===== src/rtl/calc_pkg.sv =====
// calc_pkg: op/format codes, FSM states and display limit shared by the calculator ALU
package calc_pkg;
    typedef enum logic [1:0] {OP_ADD = 2'd0, OP_SUB = 2'd1, OP_MUL = 2'd2, OP_DIV = 2'd3} op_t;
    typedef enum logic [1:0] {S_IDLE, S_MUL, S_DIV, S_FMT} state_t;
    localparam logic [2:0] CONTR_POS = 3'd0;
    localparam logic [2:0] CONTR_NEG = 3'd1;
    localparam logic [2:0] CONTR_ERR = 3'd2;
    localparam logic [2:0] CONTR_FIX = 3'd4;
    function automatic logic [31:0] max_disp(input int unsigned ind);
        return ((32'd1 << ind) - 32'd1 < 32'd9999) ? (32'd1 << ind) - 32'd1 : 32'd9999;
    endfunction
endpackage


===== src/rtl/calc_div_seq.sv =====
// calc_div_seq: restoring divider, one quotient bit per step, MSB first
// Ports: i_load captures dividend/divisor, i_step runs one step, o_ready is high
//        during the final step, o_quot is the quotient once that step is taken.
module calc_div_seq #(
    parameter int DW = 15,
    parameter int VW = 8
) (
    input  logic          clk,
    input  logic          rst,
    input  logic          i_load,
    input  logic          i_step,
    input  logic [DW-1:0] i_dividend,
    input  logic [VW-1:0] i_divisor,
    output logic          o_ready,
    output logic [DW-1:0] o_quot
);
    localparam int CW = $clog2(DW);
    logic [VW-1:0] r_rem;
    logic [DW-1:0] r_quo;
    logic [VW-1:0] r_dvs;
    logic [CW-1:0] r_cnt;
    logic [VW:0]   w_shift;
    logic          w_fit;
    // remainder stays below the divisor, so VW bits hold it between steps
    assign w_shift = {r_rem, r_quo[DW-1]};
    assign w_fit   = w_shift >= {1'b0, r_dvs};
    assign o_ready = r_cnt == '0;
    assign o_quot  = r_quo;
    always_ff @(posedge clk) begin
        if (rst) begin
            r_rem <= '0;
            r_quo <= '0;
            r_dvs <= '0;
            r_cnt <= '0;
        end else if (i_load) begin
            r_rem <= '0;
            r_quo <= i_dividend;
            r_dvs <= i_divisor;
            r_cnt <= CW'(DW - 1);
        end else if (i_step) begin
            r_rem <= w_fit ? VW'(w_shift - {1'b0, r_dvs}) : w_shift[VW-1:0];
            r_quo <= {r_quo[DW-2:0], w_fit};
            r_cnt <= o_ready ? r_cnt : r_cnt - CW'(1);
        end
    end
endmodule


===== src/rtl/calc_alu_seq.sv =====
// calc_alu_seq: multi-cycle add/sub/mul/div feeding the 7-segment display driver
// Ports: i_start/i_a/i_b/i_op request, o_busy/o_done status, o_data magnitude, o_contr format.
// Build option CALC_DIV_ROUND_EN: round-half-up of the x.xx division result.
import calc_pkg::*;
module calc_alu_seq #(
    parameter int OP_W    = 8,
    parameter int IND_ALU = 11,
    parameter int C_ALU   = 3
) (
    input  logic               clk,
    input  logic               rst,
    input  logic               i_start,
    input  logic [OP_W-1:0]    i_a,
    input  logic [OP_W-1:0]    i_b,
    input  logic [1:0]         i_op,
    output logic               o_busy,
    output logic               o_done,
    output logic [IND_ALU-1:0] o_data,
    output logic [C_ALU-1:0]   o_contr
);
    localparam int          DW       = OP_W + 7;
    localparam int          CW       = $clog2(OP_W);
    localparam logic [31:0] MAX_DISP = max_disp(IND_ALU);
    state_t             r_state, w_state_nxt;
    op_t                r_op;
    logic [OP_W-1:0]    r_a, r_b, r_mplier;
    logic [2*OP_W-1:0]  r_acc, r_mcand;
    logic [CW-1:0]      r_cnt;
    logic               r_done;
    logic [IND_ALU-1:0] r_data, w_data;
    logic [C_ALU-1:0]   r_contr, w_contr;
    logic               w_accept, w_div_ready, w_neg;
    logic [DW-1:0]      w_dividend, w_quo;
    logic [OP_W:0]      w_sum;
    logic [OP_W-1:0]    w_mag;
    assign w_accept = r_state == S_IDLE && i_start;
`ifdef CALC_DIV_ROUND_EN
    assign w_dividend = DW'(i_a) * DW'(100) + DW'(i_b >> 1);
`else
    assign w_dividend = DW'(i_a) * DW'(100);
`endif
    calc_div_seq #(.DW(DW), .VW(OP_W)) u_div (
        .clk       (clk),
        .rst       (rst),
        .i_load    (w_accept && i_op == OP_DIV),
        .i_step    (r_state == S_DIV),
        .i_dividend(w_dividend),
        .i_divisor (i_b),
        .o_ready   (w_div_ready),
        .o_quot    (w_quo)
    );
    always_ff @(posedge clk) begin
        if (rst) r_state <= S_IDLE;
        else     r_state <= w_state_nxt;
    end
    always_comb begin
        w_state_nxt = r_state;
        case (r_state)
            S_IDLE: if (i_start) w_state_nxt = i_op == OP_MUL ? S_MUL :
                                               (i_op == OP_DIV && i_b != '0) ? S_DIV : S_FMT;
            S_MUL:  if (r_cnt == '0) w_state_nxt = S_FMT;
            S_DIV:  if (w_div_ready) w_state_nxt = S_FMT;
            S_FMT:  w_state_nxt = S_IDLE;
            default: w_state_nxt = S_IDLE;
        endcase
    end
    assign w_sum = {1'b0, r_a} + {1'b0, r_b};
    assign w_neg = r_a < r_b;
    assign w_mag = w_neg ? r_b - r_a : r_a - r_b;
    always_comb begin
        w_data  = '0;
        w_contr = C_ALU'(CONTR_ERR);
        case (r_op)
            OP_ADD: if (32'(w_sum) <= MAX_DISP) begin
                w_data  = IND_ALU'(w_sum);
                w_contr = C_ALU'(CONTR_POS);
            end
            OP_SUB: if (!w_neg || 32'(w_mag) <= 32'd999) begin
                w_data  = IND_ALU'(w_mag);
                w_contr = w_neg ? C_ALU'(CONTR_NEG) : C_ALU'(CONTR_POS);
            end
            OP_MUL: if (32'(r_acc) <= MAX_DISP) begin
                w_data  = IND_ALU'(r_acc);
                w_contr = C_ALU'(CONTR_POS);
            end
            // too large for x.xx: fall back to the integer part of the scaled quotient
            OP_DIV: if (r_b != '0) begin
                w_data  = 32'(w_quo) <= MAX_DISP ? IND_ALU'(w_quo) : IND_ALU'(w_quo / DW'(100));
                w_contr = 32'(w_quo) <= MAX_DISP ? C_ALU'(CONTR_FIX) : C_ALU'(CONTR_POS);
            end
            default: ;
        endcase
    end
    always_ff @(posedge clk) begin
        if (rst) begin
            r_op     <= OP_ADD;
            r_a      <= '0;
            r_b      <= '0;
            r_mplier <= '0;
            r_acc    <= '0;
            r_mcand  <= '0;
            r_cnt    <= '0;
            r_done   <= 1'b0;
            r_data   <= '0;
            r_contr  <= '0;
        end else begin
            r_done <= r_state == S_FMT;
            if (w_accept) begin
                r_op     <= op_t'(i_op);
                r_a      <= i_a;
                r_b      <= i_b;
                r_mplier <= i_b;
                r_mcand  <= (2*OP_W)'(i_a);
                r_acc    <= '0;
                r_cnt    <= CW'(OP_W - 1);
            end
            if (r_state == S_MUL) begin
                r_acc    <= r_mplier[0] ? r_acc + r_mcand : r_acc;
                r_mcand  <= r_mcand << 1;
                r_mplier <= r_mplier >> 1;
                r_cnt    <= r_cnt - CW'(1);
            end
            if (r_state == S_FMT) begin
                r_data  <= w_data;
                r_contr <= w_contr;
            end
        end
    end
    assign o_busy  = r_state != S_IDLE || r_done;
    assign o_done  = r_done;
    assign o_data  = r_data;
    assign o_contr = r_contr;
endmodule


===== config.mk =====
export PLATFORM = ihp-sg13g2
export DESIGN_NAME = calc_alu_seq
export DESIGN_NICKNAME = d
export VERILOG_FILES = /design/src/rtl/calc_pkg.sv /design/src/rtl/calc_div_seq.sv /design/src/rtl/calc_alu_seq.sv
export SDC_FILE = /design/constraint.sdc
export NUM_CORES = 1
export LEC_CHECK = 0
export BUFFER_PORTS_ARGS = -buffer_cell sg13g2_buf_1
export CAP_MARGIN = 20
export CORE_AREA = 24 24 194 197
export CTS_CLUSTER_DIAMETER = 60
export DETAILED_ROUTE_END_ITERATION = 16
export DIE_AREA = 0 0 218 221
export GPL_TIMING_DRIVEN = 1
export PLACE_DENSITY = 0.84
export SYNTH_ARGS = -nofsm -noshare
export SYNTH_HDL_FRONTEND = slang
export SYNTH_SLANG_ARGS = --single-unit

===== constraint.sdc =====
create_clock -name clk -period 5.2 [get_ports clk]
set_clock_uncertainty 0.1 [all_clocks]
set_input_delay 0.26 -clock clk [delete_from_list [all_inputs] [get_ports clk]]
set_output_delay 0.26 -clock clk [all_outputs]
set_load 0.1 [all_outputs]

==> results summary <==
The flow ran to the end, but the final reports show violations. The final reports fail on fanout limit. The final worst slack came out at 1.409 ns. For the worst-skew pair, the clock arrives at the later sink with an insertion delay of approximately 0.36 ns. The number of synthesized register bits came out at 113.

The count of different cell masters after synthesis came out at 40. The highest achievable clock rate came out at 263.8 MHz. The number of hold buffers added after CTS is 0. The remaining number of nets flagged by the antenna check after routing is 0. The ratio of routed vias to standard cells is 6.533. The Metal4 layer wire length in the routed design came out at 2529 um. The dominant combinational cell family by area after synthesis is simple AND/OR/NAND/NOR gates. The number of max-fanout violations in the final report came out at 1.

Counting cells, the worst reg-to-reg path comes to 18. The fraction of final layout cells sized beyond drive strength 1 is 4.404%. The overall overflow remaining after global route came out at 0. TritonCTS built the clock tree. The number of buffers created by CTS came out at 49. Along the worst path, the maximum fanout reaches 8. The number of buffers inserted by port buffering came out at 36. In the routed design, unresolved DRC markers number 0.

The net switching power is 775.3 uW. The synthesized-area fraction occupied by ao, oa, aoi and oai cells is between 20 and 25%. The worst-case IR drop observed on VDD is 3539 uV. The repair_antennas step left the layout with diodes totalling 0. The required arrival time at the worst endpoint came out at 5.31 ns. The final count of negative-setup-slack endpoints came out at 0. The final weighted congestion in routability-driven placement came out at between 0.4 and 0.5. The area fraction in and, or, nand and nor cells after synthesis is 28.16%. The global-route total usage across every layer is 9.648%.

In this run, the number of DRC markers left after iteration 0 of detailed routing was 556. After clock tree synthesis, the clock-pin slew on the worst setup and hold paths is around 0.020 ns. The core box area is approximately 29,000 sq um.

The maximum number of pins on one net before global-route repair came out at 17. Summing every instance area after synthesis gives 16,990 sq um. The overall die area came out at 48,180 sq um. The final routed wire length divided by cell count came out at 23.79 um. The total number of H-tree levels is 5. The count of standard-cell rows is 45. The power density of the placed cells is 165.4 nW/um^2. The period utilization came out at 72.90%. The combinational group share of total power is 18.1%. Per report_power, the sequential group accounts for 41.1% of the total.

The worst setup path is captured at a flip-flop. The first detailed-routing pass took 5 iterations. The number of sinks handled by clock tree synthesis is ~110.

The initial utilization of the core area, before any placement, comes to 58.78%. The clock passes through at most 3 buffers. The max-cap violation count is 0. The number of synthesis warnings is 1.

Detailed placement finished with a half-perimeter wire length of 26,610 um. The worst hold path belongs to the class input port to flip-flop. Setup repair after global routing left no endpoint under its margin. The gate count after technology mapping came out at 1,304. The area growth from synthesis to layout is 12.10%.

The accumulated negative setup slack is 0 ns. The wire length of the first global-routing pass is 56,460 um. Headroom to the max-slew limit came out at between 80% and 90%. The via count of the first global-routing pass is 9,018.

Net switching is 24.61% of the power. The clock period minus worst slack came out at around 3.8 ns. By startpoint and endpoint, the worst setup path is classified as flip-flop to flip-flop. The clock root buffer master is buf_8. The hold-critical path depth is 3. The via count is between 9,000 and 10,000.

The final-report max-slew violation count is 0. The post-cts sizing count came out at 0. The most common flop cell mapped by yosys is dfrbpq_1. The Metal3 wire length came out at between 10,000 and 15,000 um.

The die boundary height came out at 221 um. The x dimension of the die came out at approximately 220 um. The xor/xnor share of the synthesized area came out at under 10%. The number of nets in the layout came out at 1,484. The internal power came out at 2.375 mW. The mean instance size in the synthesized netlist is 13.03 sq um. The fraction of the yosys area taken by sequential cells came out at about a third. Data arrives at the worst endpoint at 3.90 ns. The number of antenna violations at the first check in global routing came out at 0. The setup slack at placement is 1.472 ns. Tap insertion was completed with 0 tapcells. The leakage power of the design is 721.1 nW. Hold is met by roughly 0.035 ns.

The number of top-level design ports came out at 37. The slew at the pin with the worst max-slew slack came out at 0.4771 ns. The final number of hold-violating endpoints is 0. The clock share of power came out at about two fifths. The portion of synthesized area spent on multiplexers is 2.350%. The detailed-route wire length came out at 35,110 um.

The worst setup path is launched from a flip-flop. In the final routing, the length of wire on Metal2 measures 18,860 um. Post-CTS timing repair inserted 0 buffers for setup.
==> registers in the layout (all words and copies together), names as in the netlist, 4 cells and up <==
signal        count
o_data           11
r_a               8
r_acc            16
r_b               8
r_mcand          16
r_mplier          8
u_div.o_quot     15
u_div.r_cnt       4
u_div.r_dvs       8
u_div.r_rem       8
==> cell usage after synthesis (8+ instances only) <==
library cell	n	area (sq um)
inv_1	30	163.3
o21ai_1	88	798.3
a221oi_1	43	624.2
or3_1	8	101.6
dfrbpq_1	113	5536
and2_1	36	326.6
nand2b_1	27	244.9
nand4_1	8	87.09
a21o_1	35	444.5
or2_1	22	199.6
nor4_1	11	119.8
nor2_1	125	907.2
nand2_1	171	1241
buf_8	11	259.5
nor3_1	33	299.4
nor2b_1	36	326.6
buf_1	110	798.3
nand3_1	43	390.1
a22oi_1	56	607.5
xor2_1	22	319.3
a21oi_1	152	1379
mux2_1	22	399.2
buf_2	12	108.9
nand3b_1	14	177.8
xnor2_1	39	566.1
==> routing by layer <==
layer | track usage (%) | vias up | share of wire, %
Metal5 | 0 | - | 0
Metal4 | 0.6656 | 0 | 7.2
Metal3 | 13.19 | 408 | 39
Metal2 | 26.41 | 4419 | 54
Metal1 | - | 4816 | -
==> power by group through the flow <==
stage	Clock (mW)	Sequential, mW	Combinational [mW]
finish	1.29	1.30	0.570
global route	1.33	1.30	0.626
CTS	1.28	1.29	0.559
detailed placement	0	1.30	0.552
global placement	0	1.30	0.535
floorplan	0	1.31	0.451
==> path summary, 6_finish.rpt <==
check | end | from | slack, ns
worst max-delay path | o_data[0]$_SDFFE_PP0P_ | u_div.o_quot[14]$_SDFFE_PP0P_ | 1.41
worst min-delay path | u_div.r_dvs[4]$_SDFFE_PP0P_ | i_b[4] | 0.03
worst max register to register | o_data[0]$_SDFFE_PP0P_ | u_div.o_quot[14]$_SDFFE_PP0P_ | 1.41
worst min register to register | o_contr[0]$_SDFFE_PP0P_ | o_contr[0]$_SDFFE_PP0P_ | 0.19
==> area by class of cell <==
class,count,area [sq um]
Multi-Input combinational cell,1020,9954
Tie cell,113,820.1
Inverter,30,163.3
Fill cell,1457,9858
Sequential cell,113,5536
Timing Repair Buffer,136,987.0
Clock buffer,49,1504
Clock inverter,15,81.65
==> cells in the final DEF, fill, tap and decap left out <==
cell / n
a21o_1: 35
a21oi_1: 152
a21oi_2: 2
a221oi_1: 43
a22oi_1: 56
and2_1: 36
and2_2: 1
and3_1: 5
and4_1: 3
buf_1: 136
buf_16: 16
buf_8: 33
dfrbpq_1: 113
inv_1: 45
mux2_1: 22
nand2_1: 171
nand2_2: 2
nand2b_1: 27
nand3_1: 43
nand3b_1: 14
nand4_1: 8
nor2_1: 125
nor2_2: 4
nor2b_1: 36
nor2b_2: 1
nor3_1: 33
nor3_2: 2
nor4_1: 11
nor4_2: 1
o21ai_1: 88
or2_1: 22
or2_2: 1
or3_1: 8
or3_2: 2
or4_1: 5
tiehi: 113
xnor2_1: 39
xor2_1: 22
==> metrics by stage <==
| stage | power, mW | area [sq um] | std cells | utilization [%] |
|---|---|---|---|---|
| floorplan | 1.758 | 17800 | 1416 | - |
| global placement | 1.836 | 17460 | 1412 | 60.41 |
| detailed placement | 1.855 | 17460 | 1412 | 60.41 |
| CTS | 3.138 | 19050 | 1476 | 65.89 |
| global route | 3.261 | 19050 | 1476 | 65.89 |
| finish | 3.151 | 19050 | 1476 | 65.89 |
==> critical path, stage by stage, from the launching register on <==
cell	delay, ns
dfrbpq_1	0.23
buf_1	0.17
buf_1	0.17
nor4_2	0.08
or3_2	0.20
a221oi_1	0.36
nor3_1	0.15
nor2_1	0.23
nand2_2	0.16
a221oi_1	0.31
or3_2	0.21
a21o_1	0.20
a21oi_1	0.13
o21ai_1	0.23
nand4_1	0.20
and3_1	0.12
a221oi_1	0.18
nand2b_1	0.12
a221oi_1	0.08
==> kinds of logic (layout without fill, tap and decap cells) <==
group                     after synthesis  in the layout
other                                   1            113
AOI/OAI and AO/OA                     376            376
and+or+nand+nor                       561            561
DFF                                   113            113
buffers and inverters                 170            230
muxes                                  22             22
xor gates and xnor gates               61             61
(Power assumes the default switching activity.)
